## config.mk

```make
export PLATFORM = ihp-sg13g2
export DESIGN_NAME = vga_rect_fill
export DESIGN_NICKNAME = d
export VERILOG_FILES = /design/src/rtl/vga_rect_fill.sv
export SDC_FILE = /design/constraint.sdc
export NUM_CORES = 1
export LEC_CHECK = 0
export BUFFER_PORTS_ARGS = -buffer_cell sg13g2_buf_2
export CAP_MARGIN = 0
export CORE_MARGIN = 20
export CORE_UTILIZATION = 45
export DETAILED_ROUTE_END_ITERATION = 10
export PLACE_DENSITY = 0.63
export SLEW_MARGIN = 40
export SYNTH_ARGS = -nofsm -noshare
export SYNTH_HDL_FRONTEND = slang
export SYNTH_SLANG_ARGS = --single-unit
```

## constraint.sdc

```tcl
create_clock -name iclk -period 2.3 [get_ports iclk]
set_input_delay 0.345 -clock iclk [delete_from_list [all_inputs] [get_ports iclk]]
set_output_delay 0.345 -clock iclk [all_outputs]
set_load 0.02 [all_outputs]
```

## src/rtl/vga_rect_fill.sv

```systemverilog
// Rectangle fill engine driving the frame-buffer write port: latches a command,
// clips it to the visible area and streams one pixel per cycle in row-major order.
module vga_rect_fill #(
  parameter int          H_ACTIVE  = 640,
  parameter int          V_ACTIVE  = 480,
  parameter int          ADDR_W    = 19,
  parameter int unsigned ADDR_BASE = 0
) (
  input  logic              iclk,
  input  logic              iRST_n,
  input  logic              icmd_valid,
  output logic              ocmd_ready,
  input  logic              icmd_clear,
  input  logic [9:0]        ix,
  input  logic [8:0]        iy,
  input  logic [9:0]        iw,
  input  logic [8:0]        ih,
  input  logic [7:0]        icolor,
  input  logic              ihold,
  output logic              owren,
  output logic [7:0]        odata,
  output logic [ADDR_W-1:0] oaddr,
  output logic              obusy,
  output logic              odone
);

  typedef enum logic [1:0] {IDLE, SETUP, FILL, DONE} state_t;

  localparam logic [10:0]       H_LIM  = 11'(H_ACTIVE);
  localparam logic [10:0]       V_LIM  = 11'(V_ACTIVE);
  localparam logic [ADDR_W-1:0] H_STEP = ADDR_W'(H_ACTIVE);
  localparam logic [ADDR_W-1:0] A_BASE = ADDR_W'(ADDR_BASE);

  function automatic logic [10:0] clip_end(input logic [10:0] sum, input logic [10:0] lim);
    return (sum > lim) ? lim : sum;
  endfunction

  state_t state, state_nxt;

  logic [7:0]        color_q;
  logic [9:0]        x0_q;
  logic [8:0]        y0_q;
  logic [9:0]        w_q;
  logic [8:0]        h_q;
  logic [10:0]       x_end_q;
  logic [10:0]       y_end_q;
  logic [9:0]        cx;
  logic [8:0]        cy;
  logic [ADDR_W-1:0] row_base;

  logic              wren_p1;
  logic [7:0]        data_p1;
  logic [ADDR_W-1:0] addr_p1;

  logic [10:0]       x_end_c;
  logic [10:0]       y_end_c;
  logic              empty_c;
  logic [ADDR_W-1:0] row_base_init;
  logic              last_col;
  logic              last_row;
  logic              last_px;
  logic [9:0]        cx_nxt;
  logic [8:0]        cy_nxt;
  logic [ADDR_W-1:0] rb_nxt;

  // Setup arithmetic: widened sums cannot wrap, so clipping is a plain min.
  always_comb begin
    x_end_c       = clip_end({1'b0, x0_q} + {1'b0, w_q}, H_LIM);
    y_end_c       = clip_end({2'b0, y0_q} + {2'b0, h_q}, V_LIM);
    empty_c       = (w_q == '0) || (h_q == '0) ||
                    ({1'b0, x0_q} >= H_LIM) || ({2'b0, y0_q} >= V_LIM);
    row_base_init = ADDR_W'(y0_q) * H_STEP;
  end

  // Raster stepping: line wrap adds one line stride instead of multiplying per pixel.
  always_comb begin
    last_col = ({1'b0, cx} == x_end_q - 11'd1);
    last_row = ({2'b0, cy} == y_end_q - 11'd1);
    last_px  = last_col && last_row;
    if (last_col) begin
      cx_nxt = x0_q;
      cy_nxt = cy + 9'd1;
      rb_nxt = row_base + H_STEP;
    end else begin
      cx_nxt = cx + 10'd1;
      cy_nxt = cy;
      rb_nxt = row_base;
    end
  end

  always_ff @(posedge iclk or negedge iRST_n) begin
    if (!iRST_n) state <= IDLE;
    else         state <= state_nxt;
  end

  always_comb begin
    state_nxt  = state;
    ocmd_ready = 1'b0;
    obusy      = 1'b0;
    odone      = 1'b0;
    case (state)
      IDLE: begin
        ocmd_ready = 1'b1;
        if (icmd_valid) state_nxt = SETUP;
      end
      SETUP: begin
        obusy     = 1'b1;
        state_nxt = empty_c ? DONE : FILL;
      end
      FILL: begin
        obusy = 1'b1;
        if (!ihold && last_px) state_nxt = DONE;
      end
      DONE: begin
        obusy     = 1'b1;
        odone     = 1'b1;
        state_nxt = IDLE;
      end
      default: state_nxt = IDLE;
    endcase
  end

  // Stage p1: the pixel currently presented on the write port; SETUP preloads the
  // first one so the stream starts two cycles after accept.
  always_ff @(posedge iclk or negedge iRST_n) begin
    if (!iRST_n) begin
      color_q  <= '0;
      x0_q     <= '0;
      y0_q     <= '0;
      w_q      <= '0;
      h_q      <= '0;
      x_end_q  <= '0;
      y_end_q  <= '0;
      cx       <= '0;
      cy       <= '0;
      row_base <= '0;
      wren_p1  <= 1'b0;
      data_p1  <= '0;
      addr_p1  <= '0;
    end else begin
      case (state)
        IDLE: begin
          if (icmd_valid) begin
            color_q <= icolor;
            if (icmd_clear) begin
              x0_q <= '0;
              y0_q <= '0;
              w_q  <= 10'(H_ACTIVE);
              h_q  <= 9'(V_ACTIVE);
            end else begin
              x0_q <= ix;
              y0_q <= iy;
              w_q  <= iw;
              h_q  <= ih;
            end
          end
        end
        SETUP: begin
          x_end_q <= x_end_c;
          y_end_q <= y_end_c;
          if (!empty_c) begin
            cx       <= x0_q;
            cy       <= y0_q;
            row_base <= row_base_init;
            wren_p1  <= 1'b1;
            data_p1  <= color_q;
            addr_p1  <= A_BASE + row_base_init + ADDR_W'(x0_q);
          end
        end
        FILL: begin
          if (!ihold) begin
            if (last_px) begin
              wren_p1 <= 1'b0;
            end else begin
              cx       <= cx_nxt;
              cy       <= cy_nxt;
              row_base <= rb_nxt;
              addr_p1  <= A_BASE + rb_nxt + ADDR_W'(cx_nxt);
            end
          end
        end
        default: ;
      endcase
    end
  end

  // A stalled pixel stays presented with the enable dropped, so it is written
  // exactly once when the hold releases.
  assign owren = wren_p1 & ~ihold;
  assign odata = data_p1;
  assign oaddr = addr_p1;

endmodule

```

Yosys cells after proc, flatten, opt, wreduce, memory -nomap -nowiden
Index checks and enable logic that the tools add are counted.

Register bits after elaboration: 136. Input port bits: 51. Output and inout port bits: 31. Logic and storage cells: 96.

Add/sub/neg operators: 9. Multiply operators: 1. Magnitude comparators: 4. Equal/unequal tests: 12. Mux-type cells: 36. Bitwise gates (word level): 3. Reduce and logical (&&, ||, !) cells: 17.

Operators by type and width (count): $mux 19 (7); $pmux 19 s2 (2); $mux 10 (7); $mux 9 (6); $add 19x10->19 (2); $sub 11x1->11 const B (2); $pmux 10 s2 (1); $add 19x10->19 const B (1); $pmux 9 s2 (1); $ne 2x2->1 const B (7); $mul 9x3->12 const B (1); $add 10x10->11 (1); $eq 10x11->1 (1); $eq 9x11->1 (1); $gt 11x10->1 const B (1); $mux 11 (1); $add 10x1->10 const B (1); $add 9x9->10 (1); $ge 10x10->1 const B (1); $gt 10x9->1 const B (1); $logic_not 10->1 (1); $add 9x1->9 const B (1); $ge 9x9->1 const B (1); $logic_not 9->1 (1); 17 further kinds (32).

Longest topological paths before layout
Gate-level depths: netlist (run 1).

Word-level depth: 7. Gate-level depth with buffers: 16.

Worst setup path before layout (run 1)
Ideal clock, no wire load.

Path kind: reg-to-reg. Start point: register x_end_q[0]. End point: register addr_p1[13] (netlist: oaddr[13]). Data arrival time: 1.807 ns. Slack: 0.375 ns. Stages on the path, launching flop included: 14. Buffers on the path: 3. Cell sequence: dfrbpq_1 > buf_4 > or4_1 > nor4_1 > or4_1 > nand3b_1 > nor4_1 > buf_8 > mux2_2 > buf_8 > nand3b_1 > xor2_1 > o21ai_1 > mux2_1.

Cells in the longest elaborated chain, start to end: 7.

Ends and longest elaborated chain: start, declared (RTL line 45) `logic [10:0] x_end_q;`; start signal, assigned (RTL line 159) `x_end_q <= x_end_c;`; $sub 11x1->11 (*) (RTL line 77) `last_col = ({1'b0, cx} == x_end_q - 11'd1);`; $eq 10x11->1 (*) (RTL line 77); $mux 19 or $mux 10 (tied branches) (RTL line 80) `if (last_col) begin`; $add 19x10->19 (RTL line 178) `addr_p1 <= A_BASE + rb_nxt + ADDR_W'(cx_nxt);`; $mux 19 (RTL line 172) `if (last_px) begin`; $mux 19 (RTL line 171) `if (!ihold) begin`; $pmux 19 s2 (RTL line 141) `case (state)`; end signal, assigned (RTL line 167) `addr_p1 <= A_BASE + row_base_init + ADDR_W'(x0_q);`; end signal, assigned (RTL line 178); end, declared (RTL line 53) `logic [ADDR_W-1:0] addr_p1;`.

Mark *: on every way between the ends. The rest lies on a longest branch, timed or not. The select of a mux whose other input is x is not followed. A chain may end at the register's enable or synchronous reset.

Worst setup path after layout (run 1)
Start point: register x_end_q[0]. End point: register cy[3].

Cells in the longest elaborated chain, start to end: 5.

Ends and longest elaborated chain: $sub 11x1->11 (*) (RTL line 77); $eq 10x11->1 (*) (RTL line 77); $logic_and 1x1->1 (RTL line 79) `last_px = last_col && last_row;`; $ne 2x2->1 (no source line); $reduce_and 5->1 (no source line) (*); end signal, assigned (RTL line 163) `cy <= y0_q;`; end signal, assigned (RTL line 176) `cy <= cy_nxt;`; end, declared (RTL line 48) `logic [8:0] cy;`.

Mark *: on every way between the ends. The rest lies on a longest branch, timed or not.

==> out/qor.csv, run 1 <==
metric,value,unit
final_layout_size_suffix_gt1_share,11.6,%
drv_slew,0,
wl_metal2,16300,um
drc,0,
grt_pass1_vias,8349,
yosys_most_used_dff,dfrbpq_1,
violations,fanout limit,
synthTopCellsByArea,"dfrbpq_1 (37%), o21ai_1 (8.4%), nand2_1 (5.7%), xnor2_1 (5.6%), a21oi_1 (4.8%)",
yosysSeqAreaShare,37.3,%
grt_setup_unrepaired,false,
fp.dieH,231,um
cts-buffers-inserted,49,
path_class,reg2reg,
setup_ws,0.184,ns
dp_cells,1277,
crit_required,2.55,ns
vias_per_cell,6.24,
drt_iter0_drc,381,
core-area,35300,um^2
max-cap-violations,0,
ant_nets,0,
io_pins,82,
crit_chain,"or4_1, nor4_2, nand3b_1, and2_1, nand4_1, buf_1, o21ai_1, buf_2, and2_1, nor2_1, buf_2, buf_1, o21ai_1, a22oi_1",
slew_headroom,86.4,%
hold_violations,0,
finalCritPeriodShare,92.0,%
wl_metal4,851,um
start_util,46.6,%
wire_per_inst,25.0,um
crit_buf_inv,4,
place_ws,0.127,ns
clockBufferDepth,3,
setup_tns,0,ns
crit_arrival,2.37,ns
path_clk_slew,0.02,ns
holdWs,0.148,ns
drtPass1Iterations,4,
synth_top_area_share,37.3,%
vias,8309,
status,"complete, but fails checks",
antenna_found_initial,0,
rows,49,
diodes,0,
finalNonFillerCells,1332,
dp_hpwl,26300,um
syn_inst,1179,
fillers,2089,
dpl_cell_area,17000,um^2
critPathCaptureType,flip-flop,
power.density_cell_area,725,nW/um^2
total_power,13.5,mW
skew,0.0207,ns
grt_start_max_net_pins,17,
fmax,473,MHz
ys_ff_latch,125,
synth.top_cells.by_count,"o21ai_1 (152), nand2_1 (130), dfrbpq_1 (125), a21oi_1 (87), nor2_1 (81)",
setup_viol,0,
gp_congestion,0.534,
min_period,2.12,ns
cts_tree,built,
wirelength,33200,um
ys_warn_count,1,
tightest_slew,0.340,ns
fp.dieW,231,um
route.metal3.wl,16100,um
max_stage_delay,0.28,ns
synth_cell_types,35,
clk_latency,0.38,ns
drv_fanout,1,
crit_slowest_cell,or4_1,
hold_buffers,0,
synth_nets,1230,
track_usage,8.18,%
io_buffers,81,
cts_root_buffer,buf_8,
yosysTopAreaCell,dfrbpq_1,
cts-htree-levels,5,
synth_most_common_cell,o21ai_1,
finish.utilization,52.6,%
dieArea,53400,um^2
grt_overflow,0,
path_delay_family,simple AND/OR/NAND/NOR gates,
critPathLaunchType,flip-flop,
routed.top_layer,Metal4,
worstPathMaxFanout,8,
hold_path_class,in2reg,
synth.avg_cell_area,13.9,um^2
fin_area,18600,um^2
grt_pass1_wl,52400,um
max-vdd-ir-drop,0.0138,V
power_leakage,1150,nW
cts.sinks,125,
syn2layout_area_growth,12.9,%
tapCellCount,0,
num-nets-final,1382,
syn_area,16400,um^2
==> power breakdown <==
| group | internal, mW | switching (mW) |
|---|---|---|
| registers | 4.39 | 0.739 |
| clock network | 2.06 | 0.842 |
| logic | 2.28 | 3.13 |
| total | 8.74 | 4.71 |
==> worst register-to-register path: stages (launching register included) <==
cell and delay [ns]:
dfrbpq_1 0.23, or4_1 0.28, nor4_2 0.17, nand3b_1 0.13
and2_1 0.10, nand4_1 0.19, buf_1 0.12, o21ai_1 0.09
buf_2 0.12, and2_1 0.16, nor2_1 0.06, buf_2 0.12
buf_1 0.11, o21ai_1 0.05, a22oi_1 0.07
==> state kept, by name, indices dropped and copies added, names as in the netlist, 10 cells and up <==
| register | cells |
|---|---|
| cx | 10 |
| oaddr | 18 |
| row_base | 12 |
| w_q | 10 |
| x0_q | 10 |
| x_end_q | 10 |
==> layout make-up <==
class,count,area (um^2),area share (%)
flip-flops and latches,125,6120,33.0
clock buffers,49,1500,8.10
repair buffers,214,1740,9.37
multi-input cells,878,8830,47.6
inverters,63,345,1.86
clock inverters,3,16.3,0.0880
==> cell families (layout without fill, tap and decap cells) <==
| group | count (synthesis) | after routing | synth area share [%] |
|---|---|---|---|
| AND/OR/NAND/NOR | 452 | 452 | 24.2 |
| AO/OA/AOI/OAI | 311 | 311 | 18.5 |
| buffers and inverters | 176 | 329 | 9.11 |
| flip-flops | 125 | 125 | 37.3 |
| XOR/XNOR | 82 | 82 | 7.24 |
| multiplexers | 33 | 33 | 3.67 |
==> placed cells by master, fill, tap and decap left out, types with 33 or more instances in the layout <==
master,n
a21oi_1,87
a22oi_1,37
buf_1,121
buf_2,90
buf_8,33
dfrbpq_1,125
inv_1,65
nand2_1,130
nand2b_1,59
nor2_1,81
o21ai_1,152
xnor2_1,63
==> what timing repair did <==
item / 4_1_cts / 5_1_grt
setup endpoints to repair: 0 / 22
gates resized for setup: 0 / 3
setup buffers: 0 / 3
==> routing by layer <==
| metal | GRT usage [%] | up-vias |
|---|---|---|
| Metal1 | - | 4409 |
| Metal2 | 18.6 | 3760 |
| Metal3 | 14.5 | 140 |
| Metal4 | 0.0487 | 0 |
| Metal5 | 0 | - |
==> final timing paths <==
path	cells after the start	from	slack (ns)	endpoint
min in group asynchronous	1	iRST_n	0.24	x_end_q[7]
worst max register to register	14	x_end_q[0]	0.18	cy[3]
worst max-delay path	14	x_end_q[0]	0.18	cy[3]
max in group asynchronous	4	iRST_n	1.45	row_base[9]
worst min register to register	2	oaddr[3]	0.30	oaddr[3]
worst min-delay path	3	iy[5]	0.15	y0_q[5]
Note: power is estimated with default switching activity, not from simulation.
==> inputs of run 2 (changes only) <==
--- a/config.mk
+++ b/config.mk
@@ -7,8 +7,9 @@
 export LEC_CHECK = 0
 export BUFFER_PORTS_ARGS = -buffer_cell sg13g2_buf_2
 export CAP_MARGIN = 0
-export CORE_MARGIN = 20
+export CORE_MARGIN = 22
 export CORE_UTILIZATION = 45
+export CTS_BUF_LIST = sg13g2_buf_8
 export DETAILED_ROUTE_END_ITERATION = 10
 export PLACE_DENSITY = 0.63
 export SLEW_MARGIN = 40
==> run 2 against run 1 <==
The flow still finishes with violations (fanout limit). Die area increased by 3.5%. Combinational power about the same. Cell count decreased by 0.23%. Critical path depth decreased by 2. Wire length decreased by 1.1%. Sequential share of layout area increased by 0.68 points. Sequential cell count unchanged. Total power decreased by 4.5%.
==> out/qor.csv, run 2 (synthesis gave the netlist of run 1 again) <==
metric,value,unit,change
status,"complete, but fails checks",,unchanged
violations,fanout limit,,unchanged
wl_metal4,1020,um,was 851 um
critPathLaunchType,flip-flop,,unchanged
tightest_slew,0.404,ns,was 0.340 ns
path_delay_family,simple AND/OR/NAND/NOR gates,,unchanged
ant_nets,0,,unchanged
drt_iter0_drc,398,,was 381
clockBufferDepth,3,,unchanged
grt_pass1_vias,8463,,was 8349
drv_slew,0,,unchanged
setup_tns,0,ns,unchanged
hold_path_class,in2reg,,unchanged
path_clk_slew,0.02,ns,about the same
vias,8358,,was 8309
dp_cells,1276,,was 1277
total_power,12.8,mW,was 13.5 mW
finalNonFillerCells,1329,,was 1332
grt_start_max_net_pins,17,,unchanged
fin_area,18200,um^2,was 18600 um^2
path_class,reg2reg,,unchanged
cts_tree,built,,unchanged
power.density_cell_area,707,nW/um^2,was 725 nW/um^2
crit_required,2.48,ns,was 2.55 ns
min_period,2.12,ns,about the same
vias_per_cell,6.29,,was 6.24
num-nets-final,1379,,was 1382
syn2layout_area_growth,10.7,%,was 12.9%
cts_root_buffer,buf_8,,unchanged
largest_register_ffs,18,,unchanged
core-area,36000,um^2,was 35300 um^2
crit_chain,"or4_1, nor4_1, or4_1, nand3b_1, nor4_1, buf_1, buf_1, nor2_1, a21oi_1, xnor2_1, a221oi_1, a21o_1",,"was or4_1, nor4_2, nand3b_1, and2_1, nand4_1, buf_1, o21ai_1, buf_2, and2_1, nor2_1, buf_2, buf_1, o21ai_1, a22oi_1"
io_buffers,81,,unchanged
dieArea,55300,um^2,was 53400 um^2
slew_headroom,83.9,%,was 86.4%
dpl_cell_area,17000,um^2,about the same
rows,50,,was 49
critPathCaptureType,flip-flop,,unchanged
wire_per_inst,24.7,um,was 25.0 um
dp_hpwl,26100,um,was 26300 um
hold_violations,0,,unchanged
wirelength,32900,um,was 33200 um
antenna_found_initial,0,,unchanged
grt_pass1_wl,52500,um,was 52400 um
cts.sinks,125,,unchanged
fp.dieH,235,um,was 231 um
route.metal3.wl,15500,um,was 16100 um
clk_latency,0.31,ns,was 0.38 ns
mostFrequentLayoutCells,"o21ai_1 (152), nand2_1 (130), dfrbpq_1 (125)",,unchanged
drc,0,,unchanged
crit_buf_inv,2,,was 4
cts-buffers-inserted,49,,unchanged
gp_congestion,0.527,,was 0.534
grt_overflow,0,,unchanged
max-cap-violations,0,,unchanged
final_layout_size_suffix_gt1_share,11.7,%,was 11.6%
setup_viol,0,,unchanged
finish.utilization,50.5,%,was 52.6%
skew,0.0158,ns,was 0.0207 ns
worstPathMaxFanout,7,,was 8
tapCellCount,0,,unchanged
start_util,45.6,%,was 46.6%
diodes,0,,unchanged
finalCritPeriodShare,92.4,%,was 92.0%
fp.dieW,235,um,was 231 um
wl_metal2,16300,um,about the same
drv_fanout,1,,unchanged
io_pins,82,,unchanged
grt_setup_unrepaired,false,,unchanged
fmax,471,MHz,was 473 MHz
cts-htree-levels,5,,unchanged
power_leakage,1200,nW,was 1150 nW
max_stage_delay,0.28,ns,about the same
crit_slowest_cell,or4_1,,unchanged
crit_arrival,2.31,ns,was 2.37 ns
max-vdd-ir-drop,0.00900,V,was 0.0138 V
rrSetupSlack,0.18,ns,about the same
drtPass1Iterations,4,,unchanged
final_common_cell,o21ai_1,,unchanged
track_usage,8.01,%,was 8.18%
## run 2: cell count changes in the layout (fill, tap and decap cells not counted), moves of 3 or more
cell / change
buf_1: -6
buf_8: +17
buf_2: +3
buf_16: -16
## run 2: area by class of cell
cell class | instances | area, um^2
sequential | 125 | 6120
clock buffer | 49 | 1160
multi-input combinational | 878 | 8810
timing repair buffer | 211 | 1730
clock inverter | 3 | 16.3
inverter | 63 | 345
fill | 2163 | 17800
## run 2: routing by layer
| metal | share of wire (%) | up-vias | GRT usage, % |
|---|---|---|---|
| Metal3 | 47 | 159 | 13.7 |
| Metal4 | 3.1 | 5 | 0.295 |
| Metal5 | 0.079 | - | 0 |
| Metal2 | 50 | 3766 | 18.6 |
| Metal1 | - | 4428 | - |
## run 2: what timing repair did
item                       in CTS  in global routing
setup buffers                   0                  1
hold buffers                    0                  0
setup endpoints to repair       0                  2
hold endpoints to repair        0                  0
resized for setup               0                  0
## run 2: worst min-delay path, stage by stage
cell and delay [ns]:
buf_2 0.06, nand2b_1 0.03, o21ai_1 0.05
## run 2: metrics by stage
stage	hold slack [ns]	setup WS, ns
floorplan	0.271	0.375
global route	0.172	0.0330
detailed placement	0.290	0.206
global placement	0.292	0.256
finish	0.214	0.175
CTS	0.183	0.205
## run 2: path summary, 6_finish.rpt
| kind | from | endpoint | cells past startpoint |
|---|---|---|---|
| max | x_end_q[0] | oaddr[7] | 12 |
| min | ih[0] | h_q[0] | 3 |
| max reg2reg | x_end_q[0] | oaddr[7] | 12 |
| min reg2reg | oaddr[3] | oaddr[3] | 2 |
| max in group asynchronous | iRST_n | cx[0] | 4 |
| min in group asynchronous | iRST_n | odata[3] | 1 |
## run 2: where the power goes
group / switching (mW) / internal (mW)
combinational: 3.14 / 2.29
sequential: 0.726 / 4.39
clock: 0.738 / 1.56
==> inputs of run 3 (changes only) <==
--- a/config.mk
+++ b/config.mk
@@ -7,11 +7,13 @@
 export LEC_CHECK = 0
 export BUFFER_PORTS_ARGS = -buffer_cell sg13g2_buf_2
 export CAP_MARGIN = 0
+export CELL_PAD_IN_SITES_DETAIL_PLACEMENT = 1
+export CELL_PAD_IN_SITES_GLOBAL_PLACEMENT = 1
 export CORE_MARGIN = 22
 export CORE_UTILIZATION = 45
 export CTS_BUF_LIST = sg13g2_buf_8
 export DETAILED_ROUTE_END_ITERATION = 10
-export PLACE_DENSITY = 0.63
+export PLACE_DENSITY = 0.78
 export SLEW_MARGIN = 40
 export SYNTH_ARGS = -nofsm -noshare
 export SYNTH_HDL_FRONTEND = slang
==> run 3 against run 2 <==
The flow still finishes with violations (fanout limit). Maximum frequency shrank 1.4%. Utilization shrank 0.050 points. Total power grew 1.8%. Clock power is essentially flat. Sequential power grew 1%. Critical endpoint is now oaddr[17]. Largest cell class unchanged. Largest power group unchanged.
==> out/qor.csv, run 3 (synthesis gave the netlist of run 1 again) <==
metric,value,unit,change
status,"complete, but fails checks",,unchanged
violations,fanout limit,,unchanged
dieArea,55300,um^2,unchanged
grt_start_max_net_pins,17,,unchanged
dp_cells,1269,,was 1276
rows,50,,unchanged
setup_viol,0,,unchanged
drc,0,,unchanged
crit_arrival,2.34,ns,was 2.31 ns
tightest_slew,0.354,ns,was 0.404 ns
io_buffers,81,,unchanged
final_common_cell,o21ai_1,,unchanged
drv_slew,0,,unchanged
cts-buffers-inserted,49,,unchanged
crit_buf_inv,1,,was 2
dp_hpwl,28800,um,was 26100 um
finalCritPeriodShare,93.7,%,was 92.4%
cts_root_buffer,buf_8,,unchanged
crit_chain,"nor4_2, nand3b_1, a21o_1, a221oi_1, nand4_1, buf_1, nor3_2, xor2_1, xnor2_1, mux2_1, a21oi_1",,"was or4_1, nor4_1, or4_1, nand3b_1, nor4_1, buf_1, buf_1, nor2_1, a21oi_1, xnor2_1, a221oi_1, a21o_1"
grt_pass1_vias,8950,,was 8463
fp.dieW,235,um,unchanged
track_usage,9.01,%,was 8.01%
worstPathMaxFanout,7,,unchanged
vias,8485,,was 8358
grt_pass1_wl,58900,um,was 52500 um
wirelength,37000,um,was 32900 um
critPathLaunchType,flip-flop,,unchanged
path_delay_family,simple AND/OR/NAND/NOR gates,,unchanged
wl_metal4,962,um,was 1020 um
max_stage_delay,0.23,ns,was 0.28 ns
tapCellCount,0,,unchanged
num-nets-final,1371,,was 1379
seq_area,6120,um^2,unchanged
start_util,45.6,%,unchanged
wire_per_inst,28.0,um,was 24.7 um
fin_area,18200,um^2,about the same
path_clk_slew,0.03,ns,was 0.02 ns
io_pins,82,,unchanged
path_class,reg2reg,,unchanged
cts_tree,built,,unchanged
holdWs,0.216,ns,was 0.214 ns
fillers,2568,,was 2163
power_leakage,1080,nW,was 1200 nW
hold_violations,0,,unchanged
slew_headroom,85.9,%,was 83.9%
mostFrequentLayoutCells,"o21ai_1 (152), nand2_1 (130), dfrbpq_1 (125)",,unchanged
finalNonFillerCells,1321,,was 1329
crit_slowest_cell,dfrbpq_1,,was or4_1
drv_fanout,1,,unchanged
grt_overflow,0,,unchanged
dpl_cell_area,17000,um^2,about the same
drtPass1Iterations,4,,unchanged
grt_setup_unrepaired,false,,unchanged
final_layout_size_suffix_gt1_share,11.7,%,about the same
fp.dieH,235,um,unchanged
place_ws,-0.0229,ns,was 0.206 ns
critPathCaptureType,flip-flop,,unchanged
vias_per_cell,6.42,,was 6.29
crit_required,2.48,ns,about the same
clockBufferDepth,3,,unchanged
multi_input_area,8840,um^2,was 8810 um^2
antenna_found_initial,0,,unchanged
skew,0.00749,ns,was 0.0158 ns
fmax,464,MHz,was 471 MHz
core-area,36000,um^2,unchanged
gp_congestion,0.533,,was 0.527
hold_path_class,in2reg,,unchanged
min_period,2.16,ns,was 2.12 ns
largest_register_ffs,18,,unchanged
power.density_cell_area,720,nW/um^2,was 707 nW/um^2
wl_metal2,19300,um,was 16300 um
cts-htree-levels,5,,unchanged
rrSetupSlack,0.14,ns,was 0.18 ns
postCtsSetupBuffers,0,,unchanged
clk_latency,0.30,ns,was 0.31 ns
setup_ws,0.145,ns,was 0.175 ns
drt_iter0_drc,470,,was 398
max-vdd-ir-drop,0.0129,V,was 0.00900 V
route.metal3.wl,16700,um,was 15500 um
cts.sinks,125,,unchanged
diodes,0,,unchanged
max-cap-violations,0,,unchanged
ant_nets,0,,unchanged
syn2layout_area_growth,10.5,%,was 10.7%
==> run 3: changes by cell type in the layout (fill, tap and decap cells not counted), sizes merged <==
cell / previous run / this run
buf: 260 / 252
==> run 3: through the flow <==
| step | power, mW | utilization, % | setup TNS (ns) |
|---|---|---|---|
| floorplan | 9.36 | - | 0 |
| global placement | 10.5 | 47.1 | 0 |
| detailed placement | 10.7 | 47.1 | -0.0688 |
| CTS | 13.1 | 50.4 | 0 |
| global route | 14.0 | 50.4 | 0 |
| finish | 13.1 | 50.4 | 0 |
==> run 3: worst min-delay path, cell delays in order <==
cell and delay [ns]:
buf_2 0.06, nand2b_1 0.04, o21ai_1 0.05
==> run 3: report_power, final <==
part,total (mW),internal (mW),switching (mW)
Sequential,5.17,4.39,0.774
Clock,2.33,1.56,0.775
Combinational,5.58,2.29,3.29
==> run 3: path summary, 6_finish.rpt <==
check	start	to	cells after the start
max in group asynchronous	iRST_n	x0_q[0]	3
hold / removal	ix[8]	x0_q[8]	3
min in group asynchronous	iRST_n	cx[6]	1
hold reg to reg	oaddr[3]	oaddr[3]	2
setup reg to reg	x_end_q[0]	oaddr[17]	11
setup / recovery	x_end_q[0]	oaddr[17]	11
==> run 3: area by class of cell <==
class | instances | share of cell area (%)
Clock buffer | 49 | 6.36
Clock inverter | 3 | 0.0899
Inverter | 63 | 1.90
Multi-Input combinational cell | 878 | 48.7
Sequential cell | 125 | 33.7
Timing Repair Buffer | 203 | 9.27
==> run 3: repair_timing <==
item,in CTS,in global routing
hold buffers,0,0
setup endpoints to repair,8,5
gates resized for setup,1,2
pin swaps,0,2
==> run 3: routing by layer <==
metal,share of wire (%),up-vias,track usage (%)
Metal2,52,3951,22.2
Metal4,2.6,0,0.144
Metal5,0,-,0
Metal1,-,4402,-
Metal3,45,132,14.5
